<file path="src/rtl/alu_pkg.sv">
// Shared ALU definitions: command opcodes and packet framing constants.
package alu_pkg;

    typedef enum logic [1:0] {
        Nop = 2'd0,
        Add = 2'd1,
        Mul = 2'd2,
        Div = 2'd3
    } opcode_e;

    localparam int unsigned PacketBytes   = 9;
    localparam int unsigned OperandBytes  = 4;
    localparam logic [7:0]  HeaderPadMask = 8'hFC;

    // A header byte is legal only when every pad bit above the opcode is zero.
    function automatic logic header_is_valid(input logic [7:0] hdr);
        return (hdr & HeaderPadMask) == 8'h00;
    endfunction

endpackage

</file>
<file path="src/rtl/uart_byte_timer.sv">
// Inter-byte idle timer: counts enabled cycles since the last clear and
// flags the final cycle of the allowed window. Cycles == 0 disables it.
module uart_byte_timer #(
    parameter int unsigned Cycles = 100000
) (
    input  logic clk_i,
    input  logic reset_ni,
    input  logic clear_i,
    input  logic enable_i,
    output logic expire_o
);

    localparam int unsigned CntW = ($clog2(Cycles + 1) > 0) ? $clog2(Cycles + 1) : 1;

    logic [CntW-1:0] count;

    // Counter holds at zero while disabled so it restarts cleanly on re-entry.
    always_ff @(posedge clk_i or negedge reset_ni) begin
        if (!reset_ni) begin
            count <= '0;
        end else if (clear_i || !enable_i) begin
            count <= '0;
        end else begin
            count <= count + 1'b1;
        end
    end

    if (Cycles == 0) begin : g_disabled
        assign expire_o = 1'b0;
    end else begin : g_enabled
        assign expire_o = enable_i && (count == CntW'(Cycles - 1));
    end

endmodule

</file>
<file path="src/rtl/alu_packet_parser.sv">
// Frames 9-byte command packets from the UART RX byte stream and presents
// one ALU command on a valid/ready interface. Resynchronises on a bad
// header or on an inter-byte stall inside a packet.
module alu_packet_parser
    import alu_pkg::*;
#(
    parameter int unsigned TimeoutCycles = 100000
) (
    input  logic        clk_i,
    input  logic        reset_ni,
    input  logic        rx_valid_i,
    input  logic [7:0]  rx_data_i,
    output logic        rx_ready_o,
    output logic        valid_o,
    output logic [1:0]  opcode_o,
    output logic [31:0] operand_a_o,
    output logic [31:0] operand_b_o,
    input  logic        ready_i,
    output logic        bad_opcode_o,
    output logic        timeout_o
);

    typedef enum logic [1:0] {
        StOpcode   = 2'd0,
        StOperandA = 2'd1,
        StOperandB = 2'd2,
        StSend     = 2'd3
    } state_e;

    localparam logic [1:0] LastByte = 2'(OperandBytes - 1);

    state_e      state;
    state_e      state_next;
    opcode_e     opcode_q;
    logic [31:0] operand_a;
    logic [31:0] operand_b;
    logic [1:0]  byte_cnt;
    logic        accept;
    logic        in_operand;
    logic        expire;
    logic        timeout_fire;
    logic        bad_header;

    assign rx_ready_o  = (state != StSend);
    assign valid_o     = (state == StSend);
    assign accept      = rx_valid_i && rx_ready_o;
    assign in_operand  = (state == StOperandA) || (state == StOperandB);
    assign opcode_o    = opcode_q;
    assign operand_a_o = operand_a;
    assign operand_b_o = operand_b;

    // Idle window restarts on every accepted byte; frozen outside operand states.
    uart_byte_timer #(
        .Cycles(TimeoutCycles)
    ) u_timer (
        .clk_i   (clk_i),
        .reset_ni(reset_ni),
        .clear_i (accept),
        .enable_i(in_operand),
        .expire_o(expire)
    );

    // State register.
    always_ff @(posedge clk_i or negedge reset_ni) begin
        if (!reset_ni) begin
            state <= StOpcode;
        end else begin
            state <= state_next;
        end
    end

    // Next-state logic; an accepted byte always beats a simultaneous expiry.
    always_comb begin
        state_next   = state;
        timeout_fire = 1'b0;
        bad_header   = 1'b0;
        case (state)
            StOpcode: begin
                if (accept) begin
                    if (header_is_valid(rx_data_i)) begin
                        state_next = StOperandA;
                    end else begin
                        bad_header = 1'b1;
                    end
                end
            end
            StOperandA: begin
                if (accept) begin
                    if (byte_cnt == LastByte) begin
                        state_next = StOperandB;
                    end
                end else if (expire) begin
                    state_next   = StOpcode;
                    timeout_fire = 1'b1;
                end
            end
            StOperandB: begin
                if (accept) begin
                    if (byte_cnt == LastByte) begin
                        state_next = StSend;
                    end
                end else if (expire) begin
                    state_next   = StOpcode;
                    timeout_fire = 1'b1;
                end
            end
            StSend: begin
                if (ready_i) begin
                    state_next = StOpcode;
                end
            end
            default: state_next = StOpcode;
        endcase
    end

    // Command registers and byte counter; operands only change while framing.
    always_ff @(posedge clk_i or negedge reset_ni) begin
        if (!reset_ni) begin
            opcode_q  <= Nop;
            operand_a <= '0;
            operand_b <= '0;
            byte_cnt  <= '0;
        end else begin
            case (state)
                StOpcode: begin
                    if (accept && header_is_valid(rx_data_i)) begin
                        opcode_q <= opcode_e'(rx_data_i[1:0]);
                        byte_cnt <= '0;
                    end
                end
                StOperandA: begin
                    if (accept) begin
                        operand_a[8*byte_cnt +: 8] <= rx_data_i;
                        byte_cnt                   <= byte_cnt + 1'b1;
                    end else if (timeout_fire) begin
                        byte_cnt <= '0;
                    end
                end
                StOperandB: begin
                    if (accept) begin
                        operand_b[8*byte_cnt +: 8] <= rx_data_i;
                        byte_cnt                   <= byte_cnt + 1'b1;
                    end else if (timeout_fire) begin
                        byte_cnt <= '0;
                    end
                end
                default: ;
            endcase
        end
    end

    // One-cycle status pulses, registered so they appear the cycle after the event.
    always_ff @(posedge clk_i or negedge reset_ni) begin
        if (!reset_ni) begin
            bad_opcode_o <= 1'b0;
            timeout_o    <= 1'b0;
        end else begin
            bad_opcode_o <= bad_header;
            timeout_o    <= timeout_fire;
        end
    end

endmodule

</file>
<file path="config.mk">
export PLATFORM = asap7
export DESIGN_NAME = alu_packet_parser
export DESIGN_NICKNAME = d
export VERILOG_FILES = /design/src/rtl/alu_pkg.sv /design/src/rtl/uart_byte_timer.sv /design/src/rtl/alu_packet_parser.sv
export SDC_FILE = /design/constraint.sdc
export NUM_CORES = 1
export LEC_CHECK = 0
export BUFFER_PORTS_ARGS = -buffer_cell BUFx2_ASAP7_75t_R
export CORE_MARGIN = 1.2
export CORE_UTILIZATION = 40
export CORNER = TC
export CTS_CLUSTER_DIAMETER = 40
export DETAILED_ROUTE_END_ITERATION = 6
export GPL_TIMING_DRIVEN = 0
export SYNTH_ARGS = -nofsm -noshare
export SYNTH_HDL_FRONTEND = slang
export SYNTH_HIERARCHICAL = 1
export SYNTH_MINIMUM_KEEP_SIZE = 0
export SYNTH_SLANG_ARGS = --single-unit
</file>
<file path="constraint.sdc">
# times in ps, capacitances in fF
create_clock -name clk_i -period 520 [get_ports clk_i]
set_clock_uncertainty 10 [all_clocks]
set_input_delay 26 -clock clk_i [delete_from_list [all_inputs] [get_ports clk_i]]
set_output_delay 26 -clock clk_i [all_outputs]
set_load 5 [all_outputs]
</file>
==> results of run 1 <==
[cell families (layout without fill, tap and decap cells)]
kind of cell | Yosys count | in the layout | synth area share
AOI/OAI and AO/OA | 87 | 87 | 0.141
xor gates and xnor gates | 6 | 6 | 0.0155
buffers and inverters | 108 | 218 | 0.110
and+or+nand+nor | 128 | 128 | 0.196
other | 2 | 89 | 0.00139
DFF | 89 | 89 | 0.537
[metal layers]
metal  track usage  up-vias  wire length [um]
M1               -     1616                 -
M2           0.174     2446               545
M3           0.140      237               629
M4          0.0225       54               104
M5          0.0269        0                45
M6               0        0                 0
M7               0        -                 0
[repair_timing]
item,4_1_cts,5_1_grt
hold endpoints to repair,156,0
hold buffers,18,0
gates resized for setup,0,0
setup endpoints to repair,0,0
[registers in the layout, summed over array words and instances (netlist names)]
name,count
bad_opcode_o,1
byte_cnt,2
opcode_o,2
operand_a_o,32
operand_b_o,32
state,2
timeout_o,1
u_timer/count,17
[power by group]
group | total [mW] | internal [mW] | switching, mW
combinational | 0.409 | 0.174 | 0.234
clock | 0.124 | 0.0585 | 0.0656
sequential | 0.342 | 0.290 | 0.0520
[worst max-delay path: cells and delay by family, from the launching register on]
family,cells,cell delay (ps)
AOI/OAI and AO/OA,2,36
buffers and inverters,1,35
xor gates and xnor gates,1,53
DFF,1,74
and+or+nand+nor,3,107
[worst max-delay path by stage]
stage,start,to,slack [ps]
2_1_floorplan,state[0],u_timer/count[13],189
3_3_place_gp,state[0],state[1],203
3_5_place_dp,state[0],state[1],203
4_1_cts,state[0],byte_cnt[1],201
5_1_grt,state[0],state[1],194
6_report,state[0],state[1],200
[cell type report]
cell class                 instances  area (um^2)  share of cell area
buffer                            28         3.40              0.0433
clock buffer                      15         1.69              0.0215
clock inverter                     1       0.0875             0.00111
inverter                          80         3.51              0.0447
multi-input combinational        221         22.1               0.282
sequential                        89         33.7               0.430
tap                               90         2.62              0.0334
tie                               89         3.89              0.0496
timing repair buffer              94         7.48              0.0952
[cells in the final DEF (no fill, tap or decap)]
cell          n
AND2x2        5
AND3x1       11
AND3x2        2
AND4x1        5
AND5x2        3
AO21x1       26
AO221x1       1
AO32x1        1
AO33x2        1
AOI21x1       1
BUFx10        1
BUFx12f       1
BUFx16f       1
BUFx2        99
BUFx24        1
BUFx3         6
BUFx4         9
BUFx4f        5
BUFx6f       12
BUFx8         2
DFFASRHQNx1  89
INVx1        79
INVx2         1
INVx4         1
NAND2x1      46
NAND2x2       1
NAND3x1       1
NOR2x1       28
OA211x2       3
OA21x2       42
OAI21x1      12
OR2x2         3
OR3x1        10
OR4x1         8
OR4x2         2
OR5x1         3
TIEHIx1      89
XNOR2x1       1
XOR2x2        5
[stage by stage]
stage	total power [mW]	cell area [um^2]	hold WS, ps
2_1_floorplan	0.649	66.7	-5.16
3_3_place_gp	0.752	74.7	46.6
3_5_place_dp	0.756	75.5	20.1
4_1_cts	0.881	78.5	3.00
5_1_grt	0.906	78.5	3.80
6_report	0.875	78.5	5.37
==> flow_metrics.env, run 1 <==
export IMPL_syn_inst=420
export IMPL_drc=0
export IMPL_final_util=0.518
export IMPL_vias=4353
export IMPL_wirelength_um=1330
export IMPL_powerDensity_mw_per_mm2=11100
export IMPL_wire_per_inst_um=1.87
export IMPL_end_kind="flip-flop"
export IMPL_layout_drive_gt1_share=0.334
export IMPL_clock_path_buffers=2
export IMPL_start_util=0.415
export IMPL_ys_ff_latch=89
export IMPL_pre_cts_ws_ps=203
export IMPL_grt_total_usage=0.0740
export IMPL_grt_ovfl_total=0
export IMPL_clkTransAtPathRegs_ps=26
export IMPL_rows=45
export IMPL_syn_area_um2=62.9
export IMPL_ioPinCount=82
export IMPL_cts_sinks=89
export IMPL_cp_common_cell="AND4x1"
export IMPL_critPathRequiredTime_ps=572
export IMPL_slowest_delay_ps=74
export IMPL_postCtsSetupRepairBufs=0
export IMPL_r2r_start="state[0]"
export IMPL_grt_max_degree=43
export IMPL_synth_warnings=33
export IMPL_ys_flop_type="DFFASRHQNx1"
export IMPL_grt_pass1_vias=4054
export IMPL_diodes=0
export IMPL_clkLatencyLatePin_ps=64
export IMPL_area_delta_synth_final_pct=25.0
export IMPL_nets=624
export IMPL_min_delay_path_depth=3
export IMPL_dr_pass1_iters=4
export IMPL_path_cells="BUFx4f -> XOR2x2 -> AND4x1 -> AND4x1 -> AO21x1 -> AND3x1 -> OAI21x1"
export IMPL_drt_initial_drc_count=101
export IMPL_port_buffers=74
export IMPL_setup_viol=0
export IMPL_hold_end="operand_a_o[1]"
export IMPL_synth_top_area_frac=0.537
export IMPL_dp_hpwl_um=912
export IMPL_synth_avg_cell_area_um2=0.150
export IMPL_hold_viol=0
export IMPL_ff2ff_setup_slack_ps=200
export IMPL_yosysSeqAreaShare=0.537
export IMPL_fin_crit_ps=320
export IMPL_rsz0062_at_grt="false"
export IMPL_relSlewSlack=0.815
export IMPL_ant_nets=0
export IMPL_finalCritPeriodShare=0.616
export IMPL_fmax_mhz=3120
export IMPL_gp_congestion=0.567
export IMPL_core_area_um2=152
export IMPL_fill_cells=822
export IMPL_cap_violations=0
export IMPL_grt_pass1_wl_um=2090
export IMPL_crit_fanout=10
export IMPL_worstRegToRegCells=7
export IMPL_r2r_end="state[1]"
export IMPL_synth_most_common_cell="DFFASRHQNx1"
export IMPL_cts_tree="done"
export IMPL_yosys_cell_types_count=33
export IMPL_arrival_ps=373
export IMPL_cp_start_kind="flip-flop"
export IMPL_hold_path_class="input port to flip-flop"
export IMPL_synthTopCellsByCount="DFFASRHQNx1 (89), INVx1 (79), NAND2x1 (46)"
export IMPL_fin_setup_tns_ps=0
export IMPL_synth_area_leaders="DFFASRHQNx1 (54%), OA21x2 (6.8%), NAND2x1 (6.4%), INVx1 (5.5%), NOR2x1 (3.9%)"
export IMPL_root_buffer="BUFx4"
export IMPL_final_cells=707
export IMPL_worst_pin_slew_ps=59.1
export IMPL_fin_ws_ps=200
export IMPL_dieWidth_um=14.9
export IMPL_async_reset_ff_frac=1.00
export IMPL_h_tree_depth=3
export IMPL_netlist_top_cell_by_area="DFFASRHQNx1"
export IMPL_slew_violations=0
export IMPL_p_leak_nw=57.0
export IMPL_hp_start="rx_data_i[1]"
export IMPL_viasPerCell=6.16
export IMPL_fp_dieArea_um2=223
export IMPL_die_y_um=14.9
export IMPL_cts_buffers=9
export IMPL_cp_slowest_cell="DFFASRHQNx1"
export IMPL_outcome="completed"
export IMPL_peakVddDrop_mv=2.31
export IMPL_dp_cells=673
export IMPL_worstSetupPathType="flip-flop to flip-flop"
No activity file was read; power rests on OpenSTA's default activity.
==> run 2: changes to the inputs <==
clock period = 320 ps   (was 520 ps; I/O delays follow)
==> run 2 against run 1 <==
Against the previous run: non-clock buffer count up 11; sequential share of layout area decreased by 0.43 points; sequential cell count is the same; hold slack better by 1.6 ps; die area is the same; utilization up 0.53 points; design area up 1.0%; first-iteration DRC count shrank 23%; setup slack got worse by 180 ps; sequential power grew 63%; critical endpoint unchanged; largest cell class unchanged.
==> flow_metrics.env, run 2 (synthesis gave the netlist of run 1 again) <==
export IMPL_worst_pin_slew_ps=71.8
export IMPL_crit_fanout=10
export IMPL_wire_per_inst_um=1.89
export IMPL_drc=0
export IMPL_grt_pass1_vias=3991
export IMPL_cp_depth=7
export IMPL_cap_violations=0
export IMPL_cp_start_kind="flip-flop"
export IMPL_min_delay_path_depth=5
export IMPL_path_buf_inv=1
export IMPL_outcome="completed"
export IMPL_r2r_start="state[0]"
export IMPL_port_buffers=74
export IMPL_nets=635
export IMPL_layout_common_cells="BUFx2 (104), DFFASRHQNx1 (89), TIEHIx1 (89), INVx1 (78), NAND2x1 (46)"
export IMPL_area_delta_synth_final_pct=26.2
export IMPL_dr_pass1_iters=4
export IMPL_fin_setup_tns_ps=0
export IMPL_critPathTopFamily="simple AND/OR/NAND/NOR gates"
export IMPL_grt_total_usage=0.0748
export IMPL_ff2ff_setup_slack_ps=18
export IMPL_cp_slowest_cell="DFFASRHQNx1"
export IMPL_grt_max_degree=44
export IMPL_wirelength_um=1350
export IMPL_hold_path_class="input port to flip-flop"
export IMPL_end_kind="flip-flop"
export IMPL_fill_cells=816
export IMPL_slew_violations=0
export IMPL_peakVddDrop_mv=3.98
export IMPL_layout_drive_gt1_share=0.346
export IMPL_path_cells="BUFx4f -> XOR2x2 -> AND4x1 -> AND4x1 -> AO21x1 -> AND3x1 -> OAI21x1"
export IMPL_hold_end="byte_cnt[0]"
export IMPL_arrival_ps=354
export IMPL_worstRegToRegCells=7
export IMPL_clock_path_buffers=2
export IMPL_cts_sinks=89
export IMPL_relSlewSlack=0.776
export IMPL_gp_congestion=0.554
export IMPL_ioPinCount=82
export IMPL_root_buffer="BUFx4"
export IMPL_cts_tree="done"
export IMPL_drt_initial_drc_count=78
export IMPL_rows=45
export IMPL_critPathRequiredTime_ps=371
export IMPL_whs_ps=7.02
export IMPL_finalCritPeriodShare=0.945
export IMPL_layout_commonest_cell="BUFx2"
export IMPL_dieWidth_um=14.9
export IMPL_rsz0062_at_grt="false"
export IMPL_core_area_um2=152
export IMPL_fmax_mhz=3310
export IMPL_slowest_delay_ps=70
export IMPL_setup_viol=0
export IMPL_die_y_um=14.9
export IMPL_cts_buffers=9
export IMPL_p_leak_nw=58.2
export IMPL_cp_common_cell="AND4x1"
export IMPL_vias=4397
export IMPL_fin_crit_ps=302
export IMPL_grt_pass1_wl_um=2120
export IMPL_r2r_end="state[1]"
export IMPL_hp_start="rx_valid_i"
export IMPL_viasPerCell=6.13
export IMPL_grt_ovfl_total=0
export IMPL_hold_viol=0
export IMPL_clkTransAtPathRegs_ps=25
export IMPL_fp_dieArea_um2=223
export IMPL_ant_nets=0
export IMPL_clkLatencyLatePin_ps=65
export IMPL_start_util=0.415
export IMPL_cts_resized=0
export IMPL_h_tree_depth=3
export IMPL_powerDensity_mw_per_mm2=17900
export IMPL_critPathLaunch="state[0]"
export IMPL_diodes=0
export IMPL_dp_hpwl_um=904
export IMPL_worstSetupPathType="flip-flop to flip-flop"
[run 2: final cells by class]
type	instances	area, um^2	area share
sequential	89	33.7	0.425
multi-input combinational	221	22.1	0.279
timing repair buffer	105	8.47	0.107
tie	89	3.89	0.0491
inverter	80	3.53	0.0445
buffer	28	3.40	0.0428
tap	90	2.62	0.0331
clock buffer	13	1.41	0.0178
clock inverter	2	0.160	0.00202
[run 2: worst min-delay path: stages]
cell     delay (ps)
BUFx2            15
BUFx2            22
NAND2x1          16
INVx1             9
AO32x1           19
[run 2: repair_timing]
item / 4_1_cts / 5_1_grt
endpoints found under the setup margin: 0 / 3
hold buffers: 24 / 0
hold endpoints to repair: 158 / 0
setup buffers: 0 / 5
[run 2: worst max path at each step]
stage	to	slack, ps
after floorplan	u_timer/count[13]	2
after global placement	state[1]	3
after detailed placement	state[1]	3
after CTS	state[1]	0.7
after global routing	state[1]	14
final	state[1]	18
[run 2: metrics by stage]
step / total power [mW] / setup slack [ps] / instance area, um^2 / utilization / cells
2_1_floorplan: 1.05 / 1.83 / 66.7 / - / 507
3_5_place_dp: 1.23 / 2.54 / 75.6 / 0.499 / 673
5_1_grt: 1.47 / 13.7 / 79.3 / 0.524 / 717
4_1_cts: 1.42 / 0.732 / 78.9 / 0.521 / 712
3_3_place_gp: 1.22 / 3.36 / 74.7 / 0.493 / 671
6_report: 1.42 / 17.7 / 79.3 / 0.524 / 717
[run 2: per-layer routing]
layer	routed length (um)	share of wire	up-vias	GRT usage
M6	0	0	0	0
M5	47	0.035	0	0.0269
M3	636	0.47	240	0.137
M7	0	0	-	0
M1	-	-	1637	-
M4	97	0.072	53	0.0189
M2	571	0.42	2467	0.185
[run 2: report_power, final]
group	internal [mW]	switching, mW	total (mW)
logic	0.291	0.384	0.674
registers	0.471	0.0846	0.556
clock network	0.0804	0.108	0.188
total	0.842	0.576	1.42
==> run 3: changes to the inputs <==
clock period = 295 ps   (was 320 ps; I/O delays follow)
==> run 3 against run 2 <==
Against the previous run: sequential cell count is the same; global-route usage shrank 0.20 points; register-to-register slack lost 10 ps; sequential share of layout area shrank 0.13 points; clock power grew 18%; hold slack lost 2.6 ps; sequential power grew 8.1%; highest routed layer unchanged.
==> flow_metrics.env, run 3 (synthesis gave the netlist of run 1 again) <==
export IMPL_grt_max_degree=38
export IMPL_area_delta_synth_final_pct=26.6
export IMPL_fp_dieArea_um2=223
export IMPL_cts_tree="done"
export IMPL_final_cells=717
export IMPL_critPathTopFamily="simple AND/OR/NAND/NOR gates"
export IMPL_rsz0062_at_grt="false"
export IMPL_seqPwrFrac=0.387
export IMPL_ioPinCount=82
export IMPL_rows=45
export IMPL_arrival_ps=340
export IMPL_hold_path_class="input port to flip-flop"
export IMPL_outcome="completed"
export IMPL_sw_frac_of_total=0.404
export IMPL_clkLatencyLatePin_ps=65
export IMPL_critPathLaunch="state[1]"
export IMPL_crit_fanout=10
export IMPL_grt_pass1_wl_um=2070
export IMPL_clkTransAtPathRegs_ps=25
export IMPL_layout_common_cells="BUFx2 (101), DFFASRHQNx1 (89), TIEHIx1 (89), INVx1 (78), NAND2x1 (46)"
export IMPL_drc=0
export IMPL_dr_pass1_iters=4
export IMPL_dieWidth_um=14.9
export IMPL_clock_path_buffers=2
export IMPL_worst_pin_slew_ps=96.0
export IMPL_cts_sinks=89
export IMPL_slew_violations=0
export IMPL_end_kind="flip-flop"
export IMPL_cp_start_kind="flip-flop"
export IMPL_clkPwrFrac=0.142
export IMPL_vias=4329
export IMPL_path_cells="BUFx4f -> XOR2x2 -> AND4x1 -> AND4x2 -> AO21x1 -> AND3x1 -> OAI21x1"
export IMPL_p_switching_mw=0.628
export IMPL_critPathRequiredTime_ps=347
export IMPL_use_m4=0.0180
export IMPL_diodes=0
export IMPL_layout_drive_gt1_share=0.349
export IMPL_grt_pass1_vias=3966
export IMPL_grt_total_usage=0.0728
export IMPL_worstSetupPathType="flip-flop to flip-flop"
export IMPL_cp_slowest_cell="DFFASRHQNx1"
export IMPL_layout_commonest_cell="BUFx2"
export IMPL_slowest_delay_ps=66
export IMPL_final_util=0.525
export IMPL_grtUsagem3=0.135
export IMPL_grt_ovfl_total=0
export IMPL_power_frac_comb=0.471
export IMPL_finalPower_mw=1.55
export IMPL_die_y_um=14.9
export IMPL_busiest_layer="M2"
export IMPL_hold_viol=0
export IMPL_cap_violations=0
export IMPL_regArea_um2=33.7
export IMPL_fill_cells=823
export IMPL_relSlewSlack=0.700
export IMPL_p_leak_nw=58.8
export IMPL_peakVddDrop_mv=3.94
export IMPL_port_buffers=74
export IMPL_setup_viol=0
export IMPL_multi_input_area_um2=22.2
export IMPL_viasPerCell=6.04
export IMPL_powerDensity_mw_per_mm2=19500
export IMPL_m2_usage=0.176
export IMPL_dp_cells=673
export IMPL_ant_nets=0
export IMPL_nets=635
export IMPL_fmax_mhz=3480
export IMPL_intPower_mw=0.924
export IMPL_wirelength_um=1310
export IMPL_gp_congestion=0.567
export IMPL_core_area_um2=152
export IMPL_hp_start="ready_i"
export IMPL_h_tree_depth=3
export IMPL_cts_buffers=9
export IMPL_dp_hpwl_um=905
export IMPL_wire_per_inst_um=1.83
export IMPL_r2r_start="state[1]"
export IMPL_path_buf_inv=1
export IMPL_fin_crit_ps=287
export IMPL_root_buffer="BUFx4"
export IMPL_finalCritPeriodShare=0.974
export IMPL_drt_initial_drc_count=74
export IMPL_start_util=0.415
## run 3: worst reg2reg max path, stage delays in order, from the launching register on
cell	delay, ps
DFFASRHQNx1	66
BUFx4f	33
XOR2x2	43
AND4x1	30
AND4x2	43
AO21x1	23
AND3x1	27
OAI21x1	10
## run 3: per-stage QoR
step / setup TNS [ps] / worst slack, ps / hold slack, ps / cell area [um^2]
floorplan: 0 / 0.365 / -16.4 / 66.8
global placement: -51.7 / -18.7 / 34.9 / 74.8
detailed placement: -54.8 / -18.8 / 13.6 / 75.6
CTS: 0 / 0.251 / 1.71 / 79.3
global route: 0 / 0.809 / 1.52 / 79.6
finish: 0 / 7.59 / 4.38 / 79.6
## run 3: power groups by stage
stage                     combinational [mW]  sequential, mW  clock, mW
after floorplan                        0.544           0.601          0
after global placement                 0.714           0.613          0
after detailed placement               0.721           0.612          0
after CTS                              0.732           0.602      0.224
after global routing                   0.763           0.609      0.234
final                                  0.730           0.601      0.221
## run 3: repair_timing
action,4_1_cts,5_1_grt
pin swaps,1,0
gates resized for setup,1,2
setup buffers,2,3
setup endpoints to repair,5,10
hold buffers,24,0
gates cloned,0,0
hold endpoints to repair,128,0
## run 3: path summary, 6_finish.rpt
check	endpoint	slack, ps	depth (start not counted)
worst max-delay path	state[1]	8	7
worst min-delay path	state[0]	4	5
worst max register to register	state[1]	8	7
worst min register to register	u_timer/count[14]	51	1
max in group asynchronous	u_timer/count[5]	192	7
min in group asynchronous	operand_b_o[31]	8	5
## run 3: layout make-up
type	count	area share
Tie cell	89	0.0489
Clock buffer	12	0.0189
Tap cell	90	0.0330
Inverter	80	0.0443
Buffer	28	0.0440
Sequential cell	89	0.424
Multi-Input combinational cell	221	0.279
Timing Repair Buffer	105	0.105
Clock inverter	3	0.00330
## run 3: layer usage
metal / vias up / routed length [um]
M1: 1636 / -
M3: 224 / 615
M5: 0 / 49
M7: - / 0
M6: 0 / 0
M4: 53 / 79
M2: 2416 / 567
